<file path="src/rtl/priv_issue_ctrl_pkg.sv">
// priv_issue_ctrl_pkg: shared uop class indices, FSM encoding and defaults for the privileged issue controller
package priv_issue_ctrl_pkg;
   localparam int WIDTH_UOP = 5;
   localparam int INS_CSR   = 0;
   localparam int INS_ERTN  = 1;
   localparam int INS_IDLE  = 2;
   localparam int INS_CACHE = 3;
   localparam int INS_TLB   = 4;
   localparam int PRIV_TIMEOUT_DEFAULT = 1023;
   typedef enum logic [2:0] {PI_IDLE, PI_DRAIN, PI_EXEC, PI_WB, PI_FLUSH} pi_state_e;
   function automatic logic [31:0] seq_pc(input logic [31:0] pc);
      return pc + 32'd4;
   endfunction
endpackage

</file>
<file path="src/rtl/priv_issue_ctrl_if.sv">
// priv_issue_ctrl_if: dispatch, engine, write-back and flush signals of the privileged issue controller
// slave  = controller side (consumes dispatch/engine inputs, drives engine/wb/flush outputs)
// master = environment side (dispatch, retire status, CSR.ERA and execute engine)
interface priv_issue_ctrl_if import priv_issue_ctrl_pkg::*; #(parameter int UOP_W = WIDTH_UOP) ();
   logic             in_valid;
   logic             in_ready;
   logic [31:0]      in_pc;
   logic [31:0]      in_ins;
   logic [UOP_W-1:0] in_pr_type;
   logic [4:0]       in_rd;
   logic [31:0]      in_rj_data;
   logic [31:0]      in_rk_data;
   logic             pipe_empty;
   logic             flush_in;
   logic [31:0]      era;
   logic             pr_en;
   logic [31:0]      pr_ins;
   logic [UOP_W-1:0] pr_type;
   logic [31:0]      pr_rj_data;
   logic [31:0]      pr_rk_data;
   logic             pr_done;
   logic [31:0]      pr_csr_rdata;
   logic             wb_valid;
   logic [4:0]       wb_rd;
   logic [31:0]      wb_data;
   logic             flush_by_priv;
   logic [31:0]      redirect_pc;
   logic             priv_timeout;
   modport slave (
      input  in_valid, in_pc, in_ins, in_pr_type, in_rd, in_rj_data, in_rk_data,
      input  pipe_empty, flush_in, era, pr_done, pr_csr_rdata,
      output in_ready, pr_en, pr_ins, pr_type, pr_rj_data, pr_rk_data,
      output wb_valid, wb_rd, wb_data, flush_by_priv, redirect_pc, priv_timeout
   );
   modport master (
      output in_valid, in_pc, in_ins, in_pr_type, in_rd, in_rj_data, in_rk_data,
      output pipe_empty, flush_in, era, pr_done, pr_csr_rdata,
      input  in_ready, pr_en, pr_ins, pr_type, pr_rj_data, pr_rk_data,
      input  wb_valid, wb_rd, wb_data, flush_by_priv, redirect_pc, priv_timeout
   );
endinterface

</file>
<file path="src/rtl/priv_issue_ctrl_watchdog.sv">
// priv_issue_ctrl_watchdog: EXEC-phase cycle counter; expire is high while enabled and the count equals TIMEOUT
// clr clears the count, en advances it one per cycle
module priv_issue_ctrl_watchdog import priv_issue_ctrl_pkg::*; #(
   parameter int CNT_W   = 10,
   parameter int TIMEOUT = PRIV_TIMEOUT_DEFAULT
) (
   input  logic clk,
   input  logic rst,
   input  logic clr,
   input  logic en,
   output logic expire
);
   logic [CNT_W-1:0] cnt_q, cnt_d;
   always_comb begin
      cnt_d = clr ? '0 : en ? cnt_q + CNT_W'(1) : cnt_q;
   end
   always_ff @(posedge clk or posedge rst) begin
      if (rst) cnt_q <= '0;
      else     cnt_q <= cnt_d;
   end
   assign expire = en & (cnt_q == CNT_W'(TIMEOUT));
endmodule

</file>
<file path="src/rtl/priv_issue_ctrl.sv">
// priv_issue_ctrl: serialising issue of one privileged uop: drain older work, run the engine, write back, flush
// clk/rst: clock and async active-high reset; bus: dispatch, engine, write-back and redirect signals
module priv_issue_ctrl import priv_issue_ctrl_pkg::*; #(
   parameter int UOP_W   = WIDTH_UOP,
   parameter int TIMEOUT = PRIV_TIMEOUT_DEFAULT,
   parameter int CNT_W   = 10
) (
   input logic clk,
   input logic rst,
   priv_issue_ctrl_if.slave bus
);
   pi_state_e        state_q, state_d;
   logic [31:0]      pc_q, pc_d, ins_q, ins_d, rj_q, rj_d, rk_q, rk_d, wb_data_q, wb_data_d;
   logic [UOP_W-1:0] type_q, type_d;
   logic [4:0]       rd_q, rd_d;
   logic             to_q, to_d;
   logic             expire;
   priv_issue_ctrl_watchdog #(.CNT_W(CNT_W), .TIMEOUT(TIMEOUT)) u_wdog (
      .clk   (clk),
      .rst   (rst),
      .clr   (state_q != PI_EXEC),
      .en    (state_q == PI_EXEC),
      .expire(expire)
   );
   always_comb begin
      state_d   = state_q;
      pc_d      = pc_q;
      ins_d     = ins_q;
      type_d    = type_q;
      rd_d      = rd_q;
      rj_d      = rj_q;
      rk_d      = rk_q;
      wb_data_d = wb_data_q;
      to_d      = to_q;
      case (state_q)
         PI_IDLE:
            if (bus.in_valid && !bus.flush_in) begin
               pc_d    = bus.in_pc;
               ins_d   = bus.in_ins;
               type_d  = bus.in_pr_type;
               rd_d    = bus.in_rd;
               rj_d    = bus.in_rj_data;
               rk_d    = bus.in_rk_data;
               to_d    = 1'b0;
               state_d = PI_DRAIN;
            end
         PI_DRAIN: state_d = bus.flush_in ? PI_IDLE : bus.pipe_empty ? PI_EXEC : PI_DRAIN;
         // flush_in is deliberately not looked at here: once issued the uop commits
         PI_EXEC:
            if (bus.pr_done) begin
               wb_data_d = bus.pr_csr_rdata;
               to_d      = 1'b0;
               state_d   = PI_WB;
            end else if (expire) begin
               wb_data_d = '0;
               to_d      = 1'b1;
               state_d   = PI_WB;
            end
         PI_WB:   state_d = PI_FLUSH;
         default: state_d = PI_IDLE;
      endcase
   end
   always_ff @(posedge clk or posedge rst) begin
      if (rst) begin
         state_q   <= PI_IDLE;
         pc_q      <= '0;
         ins_q     <= '0;
         type_q    <= '0;
         rd_q      <= '0;
         rj_q      <= '0;
         rk_q      <= '0;
         wb_data_q <= '0;
         to_q      <= 1'b0;
      end else begin
         state_q   <= state_d;
         pc_q      <= pc_d;
         ins_q     <= ins_d;
         type_q    <= type_d;
         rd_q      <= rd_d;
         rj_q      <= rj_d;
         rk_q      <= rk_d;
         wb_data_q <= wb_data_d;
         to_q      <= to_d;
      end
   end
   assign bus.in_ready      = state_q == PI_IDLE;
   // drops in the done cycle so the engine is never re-triggered
   assign bus.pr_en         = (state_q == PI_EXEC) & ~bus.pr_done;
   assign bus.pr_ins        = ins_q;
   assign bus.pr_type       = type_q;
   assign bus.pr_rj_data    = rj_q;
   assign bus.pr_rk_data    = rk_q;
   assign bus.wb_valid      = (state_q == PI_WB) & type_q[INS_CSR] & (|rd_q) & ~to_q;
   assign bus.wb_rd         = rd_q;
   assign bus.wb_data       = wb_data_q;
   assign bus.flush_by_priv = state_q == PI_FLUSH;
   // ERTN returns to the live ERA value; everything else resumes at the next sequential PC
   assign bus.redirect_pc   = (state_q == PI_FLUSH) ? (type_q[INS_ERTN] ? bus.era : seq_pc(pc_q)) : '0;
   assign bus.priv_timeout  = expire & ~bus.pr_done;
endmodule
</file>
<file path="src/flat_wrapper.sv">
// flat-port wrapper written by rule: the top's interface ports become plain ports
module priv_issue_ctrl_flat import priv_issue_ctrl_pkg::*;
#(
   parameter int UOP_W   = WIDTH_UOP,
   parameter int TIMEOUT = PRIV_TIMEOUT_DEFAULT,
   parameter int CNT_W   = 10
)
  (clk, rst, bus_in_valid, bus_in_pc, bus_in_ins, bus_in_pr_type, bus_in_rd, bus_in_rj_data, bus_in_rk_data, bus_pipe_empty, bus_flush_in, bus_era, bus_pr_done, bus_pr_csr_rdata, bus_in_ready, bus_pr_en, bus_pr_ins, bus_pr_type, bus_pr_rj_data, bus_pr_rk_data, bus_wb_valid, bus_wb_rd, bus_wb_data, bus_flush_by_priv, bus_redirect_pc, bus_priv_timeout);
  priv_issue_ctrl_if #(.UOP_W(UOP_W)) bus_i ();
  input logic clk;
  input logic rst;
  input wire logic [$bits(bus_i.in_valid)-1:0] bus_in_valid;
  input wire logic [$bits(bus_i.in_pc)-1:0] bus_in_pc;
  input wire logic [$bits(bus_i.in_ins)-1:0] bus_in_ins;
  input wire logic [$bits(bus_i.in_pr_type)-1:0] bus_in_pr_type;
  input wire logic [$bits(bus_i.in_rd)-1:0] bus_in_rd;
  input wire logic [$bits(bus_i.in_rj_data)-1:0] bus_in_rj_data;
  input wire logic [$bits(bus_i.in_rk_data)-1:0] bus_in_rk_data;
  input wire logic [$bits(bus_i.pipe_empty)-1:0] bus_pipe_empty;
  input wire logic [$bits(bus_i.flush_in)-1:0] bus_flush_in;
  input wire logic [$bits(bus_i.era)-1:0] bus_era;
  input wire logic [$bits(bus_i.pr_done)-1:0] bus_pr_done;
  input wire logic [$bits(bus_i.pr_csr_rdata)-1:0] bus_pr_csr_rdata;
  output wire logic [$bits(bus_i.in_ready)-1:0] bus_in_ready;
  output wire logic [$bits(bus_i.pr_en)-1:0] bus_pr_en;
  output wire logic [$bits(bus_i.pr_ins)-1:0] bus_pr_ins;
  output wire logic [$bits(bus_i.pr_type)-1:0] bus_pr_type;
  output wire logic [$bits(bus_i.pr_rj_data)-1:0] bus_pr_rj_data;
  output wire logic [$bits(bus_i.pr_rk_data)-1:0] bus_pr_rk_data;
  output wire logic [$bits(bus_i.wb_valid)-1:0] bus_wb_valid;
  output wire logic [$bits(bus_i.wb_rd)-1:0] bus_wb_rd;
  output wire logic [$bits(bus_i.wb_data)-1:0] bus_wb_data;
  output wire logic [$bits(bus_i.flush_by_priv)-1:0] bus_flush_by_priv;
  output wire logic [$bits(bus_i.redirect_pc)-1:0] bus_redirect_pc;
  output wire logic [$bits(bus_i.priv_timeout)-1:0] bus_priv_timeout;
  assign bus_i.in_valid = bus_in_valid;
  assign bus_i.in_pc = bus_in_pc;
  assign bus_i.in_ins = bus_in_ins;
  assign bus_i.in_pr_type = bus_in_pr_type;
  assign bus_i.in_rd = bus_in_rd;
  assign bus_i.in_rj_data = bus_in_rj_data;
  assign bus_i.in_rk_data = bus_in_rk_data;
  assign bus_i.pipe_empty = bus_pipe_empty;
  assign bus_i.flush_in = bus_flush_in;
  assign bus_i.era = bus_era;
  assign bus_i.pr_done = bus_pr_done;
  assign bus_i.pr_csr_rdata = bus_pr_csr_rdata;
  assign bus_in_ready = bus_i.in_ready;
  assign bus_pr_en = bus_i.pr_en;
  assign bus_pr_ins = bus_i.pr_ins;
  assign bus_pr_type = bus_i.pr_type;
  assign bus_pr_rj_data = bus_i.pr_rj_data;
  assign bus_pr_rk_data = bus_i.pr_rk_data;
  assign bus_wb_valid = bus_i.wb_valid;
  assign bus_wb_rd = bus_i.wb_rd;
  assign bus_wb_data = bus_i.wb_data;
  assign bus_flush_by_priv = bus_i.flush_by_priv;
  assign bus_redirect_pc = bus_i.redirect_pc;
  assign bus_priv_timeout = bus_i.priv_timeout;
  priv_issue_ctrl #(.UOP_W(UOP_W), .TIMEOUT(TIMEOUT), .CNT_W(CNT_W)) u_core (.clk(clk), .rst(rst), .bus(bus_i));
endmodule
</file>
<file path="config.mk">
export PLATFORM = asap7
export DESIGN_NAME = priv_issue_ctrl_flat
export DESIGN_NICKNAME = d
export VERILOG_FILES = /design/src/rtl/priv_issue_ctrl_pkg.sv /design/src/rtl/priv_issue_ctrl_if.sv /design/src/rtl/priv_issue_ctrl_watchdog.sv /design/src/rtl/priv_issue_ctrl.sv /design/src/flat_wrapper.sv
export SDC_FILE = /design/constraint.sdc
export NUM_CORES = 1
export LEC_CHECK = 0
export BUFFER_PORTS_ARGS = -buffer_cell BUFx2_ASAP7_75t_R
export CAP_MARGIN = 10
export CORE_ASPECT_RATIO = 1.1
export CORE_MARGIN = 1.5
export CORE_UTILIZATION = 47
export CORNER = TC
export DETAILED_ROUTE_END_ITERATION = 7
export GPL_ROUTABILITY_DRIVEN = 0
export PLACE_DENSITY = 0.74
export SLEW_MARGIN = 20
export SYNTH_ARGS = -nofsm -noshare
export SYNTH_HDL_FRONTEND = slang
export SYNTH_SLANG_ARGS = --single-unit
</file>
<file path="constraint.sdc">
# times in ps, capacitances in fF
create_clock -name clk -period 755 [get_ports clk]
set_input_delay 113.25 -clock clk [delete_from_list [all_inputs] [get_ports clk]]
set_output_delay 113.25 -clock clk [all_outputs]
set_load 0.5 [all_outputs]
</file>
==> flow_summary_export.csv, run 1 <==
group,metric,value,unit
detailed_routing,drt-m2-wl,1080,um
clocking,clk_pin_slew,18,ps
yosys,syn-cell-area,132,um2
clocking,cts_made_buffers,17,
timing,finalHoldViolCount,0,
die,core,275,um2
layout,post_layout_nonfiller_instances,1591,
critical_path,crit_start,"u_core.pc_q[2]",
layout,fillers,1511,
critical_path,worst_path_most_repeated_cell,"OR3x1",
die,die_area,389,um2
power,leakagePower,124,nW
yosys,ys_seq_elements,184,
critical_path,crit_path_max_incr_delay,86,ps
detailed_routing,wl_m4,548,um
grt,first_global_vias,9418,
grt,grt_first_pass_wirelength,5180,um
layout,final_util,63.4,%
power,power_frac_seq,41.6,%
power,p_int,0.000946,W
timing,setup-tns-final,0,ps
clocking,postCtsSetupRepairBufs,0,
layout,antennaDiodeCount,0,
critical_path,worstSetupPathType,"flip-flop to primary output",
power,p_switching,0.000474,W
timing,worstMarginPinSlew,192,ps
yosys,yosysUniqueCellTypes,29,
critical_path,cp_slowest_cell,"DFFASRHQNx1",
outcome,status,"completed",
yosys,yosysSeqAreaShare,53.0,%
timing,finClkSkew,6.21,ps
grt,grt_start_max_net_pins,199,
run,maxCapViolations,0,
clocking,root_buffer,"BUFx4",
power,swShare,33.4,%
layout,fin_nets,1659,
yosys,avgSynthCellArea,0.144,um2
clocking,cts.sinks,184,
power,powerDensity,8130,nW/um2
timing,slew_violations,0,
timing,fmax,1720,MHz
layout,multi_input_area,50.5,um2
critical_path,crit_path_start_kind,"flip-flop",
critical_path,r2r_start,"u_core.state_q[0]",
critical_path,cp.required,642,ps
place,numPortBuffers,382,
layout,area_growth,32.8,%
clocking,cts_resized,0,
detailed_routing,drc_errors,0,
critical_path,worst_ep_arrival_time,467,ps
detailed_routing,vias,10200,
power,ir_drop,0.00262,V
clocking,clock_path_buffers,2,
die,num_rows,64,
critical_path,end_kind,"primary output",
die,initial_core_util,47.8,%
detailed_routing,wl_per_cell,2.14,um
timing,min_period,580,ps
clocking,cts_hold_buf,0,
clocking,cts_tree,"done",
detailed_routing,wl_m3,1440,um
place,dp_hpwl,2630,um
grt,grt_overflow_total,0,
timing,relSlewSlack,39.9,%
die,die_h,20.5,um
hold_path,hp-class,"primary input to async pin",
timing,setup_viol,0,
detailed_routing,first_pass_iters,4,
critical_path,crit_chain,"OR5x1 -> OR3x1 -> OR4x1 -> OA211x2 -> OR3x1 -> BUFx2",
die,dieWidth,19.0,um
timing,hold_ws,46.2,ps
timing,rsz0062_at_grt,"no",
detailed_routing,postRouteAntennaNets,0,
critical_path,crit_fanout,12,
clocking,clkLatencyLatePin,86,ps
yosys,syn_inst,913,
die,io_pins,383,
layout,layout-drive-gt1-share,42.5,%
detailed_routing,finalWirelength,3410,um
detailed_routing,drt_iter0_drc,349,
place,dp.cells,1554,
yosys,yosys_warnings,1,
power,combPwrFrac,42.3,%
timing,fin_crit_sh,76.8,%
clocking,h-tree-depth,4,
layout,register_area,69.8,um2
grt,grt.total_usage,10.3,%
detailed_routing,via_per_inst,6.42,
power,pwr-share-clk,16.1,%
-- worst max-delay path: cells and delay by family (launching register included) --
kind / cells / cell delay [ps]
AND/OR/NAND/NOR: 4 / 238
flip-flops: 1 / 86
AO/OA/AOI/OAI: 1 / 34
buffers and inverters: 1 / 20
-- power groups by stage --
stage / clock network, W / logic, W / registers (W)
CTS: 0.000231 / 0.000597 / 0.000590
finish: 0.000228 / 0.000601 / 0.000591
global route: 0.000238 / 0.000635 / 0.000599
detailed placement: 0 / 0.000595 / 0.000595
floorplan: 0 / 0.000429 / 0.000579
global placement: 0 / 0.000589 / 0.000595
-- cells in the final DEF (no fill, tap or decap), types with 11 or more instances in the layout --
| cell type | instances |
|---|---|
| AO21x1 | 18 |
| BUFx10 | 19 |
| TIEHIx1 | 184 |
| BUFx2 | 384 |
| DFFASRHQNx1 | 184 |
| AND4x1 | 11 |
| OR4x1 | 12 |
| AND2x2 | 32 |
| INVx1 | 154 |
| OA21x2 | 143 |
| AO32x1 | 32 |
| AND3x1 | 33 |
| OAI21x1 | 13 |
| NAND2x1 | 153 |
| OR3x1 | 23 |
-- metal layers --
layer  share of wire [%]  global-route usage (%)  vias to the layer above
M3                    42                    17.4                      794
M1                     -                       -                     3852
M5                   9.8                    6.43                        0
M7                     0                       0                        -
M4                    16                    7.54                      245
M2                    32                    20.4                     5320
M6                     0                       0                        0
-- path summary, 6_finish.rpt --
kind / cells after the start / slack (ps) / endpoint
hold / removal: 2 / 46 / u_core.bus.pr_rj_data[6]
setup reg to reg: 8 / 311 / u_core.bus.pr_rj_data[12]
hold reg to reg: 1 / 64 / u_core.to_q
max in group asynchronous: 5 / 477 / u_core.bus.pr_ins[17]
min in group clk: 2 / 47 / u_core.bus.pr_ins[27]
setup / recovery: 6 / 175 / bus_redirect_pc[21]
-- state kept, by name, indices dropped and copies added (netlist names) --
signal / flops
u_core.bus.pr_ins: 32
u_core.bus.pr_rj_data: 32
u_core.bus.pr_rk_data: 32
u_core.bus.wb_data: 32
u_core.pc_q: 32
u_core.u_wdog.cnt_q: 10
u_core.bus.pr_type: 5
u_core.bus.wb_rd: 5
u_core.state_q: 3
u_core.to_q: 1
-- kinds of logic after synthesis --
| logic type | share of synthesized area [%] |
|---|---|
| other cells | 0.0332 |
| compound gates | 17.1 |
| buf+inv | 8.56 |
| simple gates | 20.0 |
| flops | 53.0 |
| xor+xnor | 1.34 |
-- area by class of cell --
class                           instances  share of cell area [%]
Multi-Input combinational cell        516                    28.9
Tap cell                              128                    2.14
Clock buffer                           23                    2.45
Inverter                              155                    3.91
Timing Repair Buffer                  393                    17.5
Tie cell                              184                    4.61
Sequential cell                       184                    39.9
Clock inverter                          8                   0.551
-- synthesized netlist by cell type, drive strengths merged --
master	count	area share (%)
NOR2	7	0.51
BUF	57	3.4
OA21	143	11
AOI22	1	0.11
XNOR2	2	0.24
OR3	23	1.5
OR5	9	0.80
AO22	2	0.20
OA211	3	0.27
AO32	32	2.8
TIEHI	1	0.033
AND2	32	2.1
AOI21	1	0.089
AOI211	1	0.13
OR4	12	0.93
AND3	33	2.2
OR2	7	0.47
INV	155	5.2
NOR3	1	0.12
AND4	11	0.85
XOR2	9	1.1
OAI21	13	1.2
DFFASRHQN	184	53
AO21	18	1.2
NAND2	153	10
AND5	3	0.27
-- through the flow --
stage / instance area, um2 / worst slack (ps) / total power (W)
2_1_floorplan: 140 / 139 / 0.00101
3_3_place_gp: 167 / 273 / 0.00118
3_5_place_dp: 167 / 268 / 0.00119
4_1_cts: 173 / 173 / 0.00142
5_1_grt: 175 / 157 / 0.00147
6_report: 175 / 175 / 0.00142
No activity file was read; power rests on OpenSTA's default activity.
==> inputs of run 2 (changes only) <==
Settings changed: ABC_AREA from default to 1, PLACE_DENSITY 0.74 to 0.76.
Clock period 755 ps to 470 ps, I/O delays scaled along.
==> run 2 against run 1 <==
  * Synthesized area rose by 6.7%
  * Count of clock-buffer cells in the layout is the same
  * Clock power grew 61%
  * Global-route usage decreased by 0.53 points
  * Sequential share of layout area shrank 2.2 points
  * Via count is 4.0% higher
  * Design area up 5.7%
  * Die area rose by 5.7%
  * Worst setup slack worse by 150 ps
  * Combinational power rose by 66%
  * Sequential cell count unchanged
  * Largest power group unchanged
==> flow_summary_export.csv, run 2 <==
group,metric,value,unit
critical_path,end_kind,"primary output",
power,ir_drop,0.00611,V
detailed_routing,postRouteAntennaNets,0,
layout,antennaDiodeCount,0,
yosys,yosys_warnings,1,
layout,fin_nets,1799,
place,dp_hpwl,2700,um
detailed_routing,wl_per_cell,1.98,um
detailed_routing,first_pass_iters,4,
yosys,async_flop_share,100,%
clocking,clkLatencyLatePin,85,ps
grt,grt.total_usage,9.76,%
yosys,syn_inst,991,
die,core,293,um2
critical_path,crit_fanout,10,
grt,grt_first_pass_wirelength,5200,um
critical_path,crit_chain,"NOR2x2 -> NAND2x2 -> NOR2x2 -> NAND3x2 -> XNOR2x2 -> AOI21x1 -> BUFx2",
yosys,synth_top_area_share,49.7,%
timing,relSlewSlack,21.1,%
timing,rsz0062_at_grt,"no",
clocking,clk_pin_slew,18,ps
yosys,synth_ff_type,"DFFASRHQNx1",
yosys,avgSynthCellArea,0.142,um2
outcome,status,"completed",
critical_path,worstSetupPathType,"flip-flop to primary output",
yosys,synth_most_common_cell,"NOR2x1",
detailed_routing,via_per_inst,6.12,
place,numPortBuffers,382,
yosys,yosysUniqueCellTypes,38,
clocking,postCtsSetupRepairBufs,0,
critical_path,reg2reg_depth,6,
layout,post_layout_nonfiller_instances,1735,
clocking,cts_made_buffers,17,
timing,slew_violations,0,
timing,fmax,2250,MHz
die,die_area,412,um2
yosys,synth_area_leaders,"DFFASRHQNx1 50%, NOR2x1 12%, AO21x1 9.1%, INVx1 5.2%, NAND2x1 2.9%",
timing,setup_viol,0,
critical_path,worst_path_most_repeated_cell,"NOR2x2",
place,dp.cells,1648,
timing,min_period,445,ps
layout,area_growth,31.5,%
die,die_h,21.1,um
detailed_routing,drc_errors,0,
die,initial_core_util,48.0,%
timing,finClkSkew,5.64,ps
layout,final_cell_mix,"440 x BUFx2, 188 x NOR2x1, 184 x DFFASRHQNx1, 184 x TIEHIx1, 164 x INVx1",
critical_path,cp_slowest_cell,"DFFASRHQNx1",
yosys,syn-cell-area,140,um2
layout,layout-drive-gt1-share,36.2,%
critical_path,crit_path_max_incr_delay,77,ps
clocking,clock_path_buffers,2,
detailed_routing,drt_iter0_drc,264,
clocking,cts.sinks,184,
timing,fin_crit_sh,94.7,%
yosys,yosys-top-cells-count,"188 x NOR2x1, 184 x DFFASRHQNx1, 166 x INVx1, 146 x AO21x1, 47 x NAND2x1",
detailed_routing,finalWirelength,3440,um
grt,grt_start_max_net_pins,95,
die,io_pins,383,
run,maxCapViolations,0,
clocking,h-tree-depth,4,
die,dieWidth,19.5,um
timing,worstMarginPinSlew,253,ps
clocking,root_buffer,"BUFx4",
timing,finalHoldViolCount,0,
critical_path,crit_path_start_kind,"flip-flop",
clocking,cts_tree,"done",
timing,hold_ws,4.06,ps
layout,final_common_cell,"BUFx2",
hold_path,worstHoldPathCells,2,
detailed_routing,vias,10600,
yosys,yosysTopAreaCell,"DFFASRHQNx1",
critical_path,worst_ep_arrival_time,375,ps
power,powerDensity,12500,nW/um2
yosys,yosysSeqAreaShare,49.7,%
yosys,ys_seq_elements,184,
timing,setup-tns-final,0,ps
grt,grt_overflow_total,0,
hold_path,hp-class,"primary input to flip-flop",
grt,first_global_vias,9637,
power,p_total,0.00230,W
power,leakagePower,123,nW
critical_path,cp.required,400,ps
die,num_rows,66,
run 2: repair_timing:
action,CTS,global route
gates resized for setup,0,1
hold buffers,0,56
endpoints found under the hold margin,0,56
endpoints found under the setup margin,0,1
run 2: power breakdown:
part,switching (W),internal [W],total (W)
Combinational,0.000469,0.000531,0.00100
Sequential,0.000190,0.000746,0.000936
Clock,0.000172,0.000195,0.000367
run 2: metal layers:
metal  wire [um]  track usage [%]  vias to the layer above
M2          1130             19.6                     5520
M7             0                0                        -
M6             0                0                        0
M4           504             6.69                      232
M3          1490             16.8                      786
M5           310             5.81                        0
M1             -                -                     4086
run 2: final cells by class:
type                            instances  area [um2]
Inverter                              167        7.39
Tap cell                              132        3.85
Clock inverter                          8       0.933
Clock buffer                           23        4.30
Sequential cell                       184        69.8
Tie cell                              184        8.05
Timing Repair Buffer                  449        33.3
Fill cell                            1568         108
Multi-Input combinational cell        588        57.0
run 2: logic make-up (layout without fill, tap and decap cells):
family | after synthesis | in the layout | share of synthesized area, %
buf+inv | 218 | 647 | 9.69
other cells | 1 | 184 | 0.0311
xor+xnor | 15 | 15 | 1.79
flops | 184 | 184 | 49.7
compound gates | 257 | 257 | 17.8
simple gates | 316 | 316 | 21.0
run 2: worst max-delay path, delay by kind of cell, from the launching register on:
kind / cells / cell delay, ps
and+or+nand+nor: 4 / 134
DFF: 1 / 77
buffers and inverters: 1 / 22
xor gates and xnor gates: 1 / 40
AOI/OAI and AO/OA: 1 / 11
run 2: worst paths after layout:
| check | endpoint | slack (ps) | start |
|---|---|---|---|
| setup / recovery | bus_redirect_pc[24] | 25 | u_core.pc_q[2] |
| hold / removal | u_core.bus.wb_rd[2] | 4 | bus_in_rd[2] |
| setup reg to reg | u_core.bus.wb_data[8] | 137 | u_core.u_wdog.cnt_q[0] |
| hold reg to reg | u_core.to_q | 57 | u_core.to_q |
| max in group asynchronous | u_core.bus.pr_rk_data[27] | 288 | rst |
| min in group asynchronous | u_core.bus.pr_rj_data[19] | 7 | rst |
run 2: stage by stage:
stage	worst slack [ps]	utilization (%)	cell area (um2)
6_report	24.7	63.1	185
2_1_floorplan	153	-	148
3_5_place_dp	109	59.9	175
3_3_place_gp	111	59.9	175
5_1_grt	5.06	63.1	185
4_1_cts	15.4	61.7	181
==> inputs of run 3 (changes only) <==
Settings changed: ABC_AREA 1 to default, CORE_UTILIZATION 47 to 46, CTS_BUF_LIST from default to BUFx8_ASAP7_75t_R BUFx16f_ASAP7_75t_R, PLACE_DENSITY 0.76 to 0.75, REMOVE_ABC_BUFFERS from default to 1.
==> run 3 against run 2 <==
  * Critical path type unchanged
  * Sequential cell count unchanged
  * Count of clock-buffer cells in the layout is 3 lower
  * Power is 4.5% higher
  * Routed wire length fell by 0.58%
  * Die area down 3.6%
  * Sequential power about the same
==> flow_summary_export.csv, run 3 (synthesized netlist as in run 1, its figures left out) <==
group,metric,value,unit
outcome,status,"completed",
critical_path,crit_path_max_incr_delay,67,ps
timing,worstMarginPinSlew,211,ps
power,combPwrFrac,41.2,%
clocking,clkLatencyLatePin,78,ps
critical_path,crit_path_start_kind,"flip-flop",
die,die_area,397,um2
grt,grt.total_usage,10.2,%
critical_path,cp_slowest_cell,"DFFASRHQNx1",
grt,first_global_vias,9564,
die,dieWidth,19.1,um
clocking,cts_made_buffers,17,
hold_path,hp-class,"primary input to async pin",
die,initial_core_util,46.6,%
place,dp_hpwl,2660,um
layout,fillers,1528,
timing,fmax,2170,MHz
grt,grt_overflow_total,0,
clocking,clock_path_buffers,2,
critical_path,worst_ep_arrival_time,391,ps
timing,rsz0062_at_grt,"yes",
timing,relSlewSlack,34.0,%
detailed_routing,via_per_inst,6.43,
detailed_routing,wl_per_cell,2.12,um
critical_path,r2r_setup_slack,92,ps
detailed_routing,finalWirelength,3420,um
power,p_int,0.00161,W
critical_path,worstSetupPathType,"flip-flop to primary output",
grt,grt_start_max_net_pins,106,
place,numPortBuffers,382,
critical_path,r2r_start,"u_core.state_q[0]",
critical_path,path_depth,7,
timing,finClkSkew,6.84,ps
timing,setup_viol,0,
layout,final_common_cell,"BUFx2",
power,p_total,0.00241,W
layout,final_cell_mix,"383 x BUFx2, 184 x DFFASRHQNx1, 184 x TIEHIx1, 154 x INVx1, 153 x NAND2x1",
layout,layout-drive-gt1-share,43.4,%
clocking,clk_pin_slew,15,ps
clocking,cts_tree,"done",
timing,finalHoldViolCount,0,
critical_path,cp_num_buf_inv,2,
die,core,282,um2
power,swShare,33.1,%
grt,grt_first_pass_wirelength,5180,um
detailed_routing,first_pass_iters,4,
critical_path,cp.required,400,ps
clocking,cts.sinks,184,
critical_path,path_delay_family,"simple AND/OR/NAND/NOR gates",
detailed_routing,vias,10400,
clocking,h-tree-depth,4,
die,io_pins,383,
power,pwr-share-clk,19.8,%
power,p_switching,0.000796,W
die,num_rows,65,
clocking,root_buffer,"BUFx8",
detailed_routing,postRouteAntennaNets,0,
critical_path,crit_chain,"OR5x1 -> BUFx3 -> OR4x1 -> OR4x1 -> AND4x1 -> OR3x1 -> BUFx2",
detailed_routing,drc_errors,0,
layout,fin_nets,1680,
layout,antennaDiodeCount,0,
die,die_h,20.7,um
power,ir_drop,0.00482,V
power,power_frac_seq,39.0,%
critical_path,end_kind,"primary output",
timing,min_period,461,ps
power,leakagePower,128,nW
timing,fin_crit_sh,98.1,%
timing,setup-tns-final,0,ps
critical_path,reg2reg_depth,6,
critical_path,r2r_end,"u_core.bus.pr_rj_data[17]",
power,powerDensity,13500,nW/um2
detailed_routing,drt_iter0_drc,235,
critical_path,crit_fanout,9,
critical_path,worst_path_most_repeated_cell,"OR4x1",
timing,slew_violations,0,
run,maxCapViolations,0,
layout,area_growth,35.1,%
-- run 3: cell types whose count changed in the layout (fill, tap and decap cells not counted), moves of 17 or more --
cell / change
AND2x2: +22
AO21x1: -128
AO21x2: -30
AO32x1: +31
AOI21x1: -18
BUFx10: -18
BUFx16f: +17
BUFx2: -57
BUFx3: +18
NAND2x1: +106
NOR2x1: -182
OA21x2: +117
OAI21x1: -19
OR3x1: +21
-- run 3: layer usage --
layer / vias to the layer above / wire (um) / share of wire (%) / track usage (%)
M1: 3897 / - / - / -
M2: 5366 / 1050 / 31 / 20.2
M3: 858 / 1490 / 44 / 18.1
M4: 262 / 570 / 17 / 6.94
M5: 2 / 306 / 9.0 / 5.51
M6: 0 / 0 / 0 / 0
M7: - / 0 / 0 / 0
-- run 3: cell type report --
class | count | area [um2] | area share (%)
Tie cell | 184 | 8.05 | 4.53
Clock inverter | 12 | 1.34 | 0.755
Tap cell | 130 | 3.79 | 2.13
Sequential cell | 184 | 69.8 | 39.2
Clock buffer | 20 | 5.83 | 3.28
Timing Repair Buffer | 413 | 31.5 | 17.7
Inverter | 155 | 6.82 | 3.84
Multi-Input combinational cell | 517 | 50.6 | 28.5
-- run 3: what timing repair did --
action | in CTS | in global routing
resized for setup | 1 | 0
pin swaps | 3 | 2
setup endpoints to repair | 10 | 4
setup buffers | 5 | 6
hold buffers | 0 | 1
cloned | 0 | 1
hold endpoints to repair | 0 | 1
-- run 3: per-stage QoR --
| stage | worst slack, ps | std cells | cell area (um2) | utilization [%] | hold slack [ps] |
|---|---|---|---|---|---|
| global route | -3.80 | 1615 | 178 | 62.9 | 3.91 |
| floorplan | -728 | 1039 | 135 | - | 57.4 |
| CTS | 0.410 | 1605 | 176 | 62.4 | 8.34 |
| finish | 8.72 | 1615 | 178 | 62.9 | 3.90 |
| global placement | 67.6 | 1568 | 169 | 59.7 | 59.0 |
| detailed placement | 65.3 | 1568 | 169 | 59.7 | 61.4 |
-- run 3: worst max-delay path by stage --
stage,start,to,slack [ps]
floorplan,u_core.state_q[2],u_core.bus.pr_ins[0],-728
global placement,u_core.pc_q[11],bus_redirect_pc[21],68
detailed placement,u_core.pc_q[8],bus_redirect_pc[21],65
CTS,u_core.pc_q[5],bus_redirect_pc[31],0.4
global route,u_core.pc_q[6],bus_redirect_pc[21],-4
finish,u_core.pc_q[6],bus_redirect_pc[31],9
-- run 3: worst min-delay path: cells and delay by family --
family   cells  cell delay [ps]
buf+inv      3               43
-- run 3: power by group through the flow --
stage	registers (W)	logic, W	clock network [W]
floorplan	0.000944	0.000716	0
global placement	0.000953	0.000958	0
detailed placement	0.000954	0.000968	0
CTS	0.000939	0.000988	0.000481
global route	0.000952	0.00105	0.000493
finish	0.000939	0.000992	0.000476
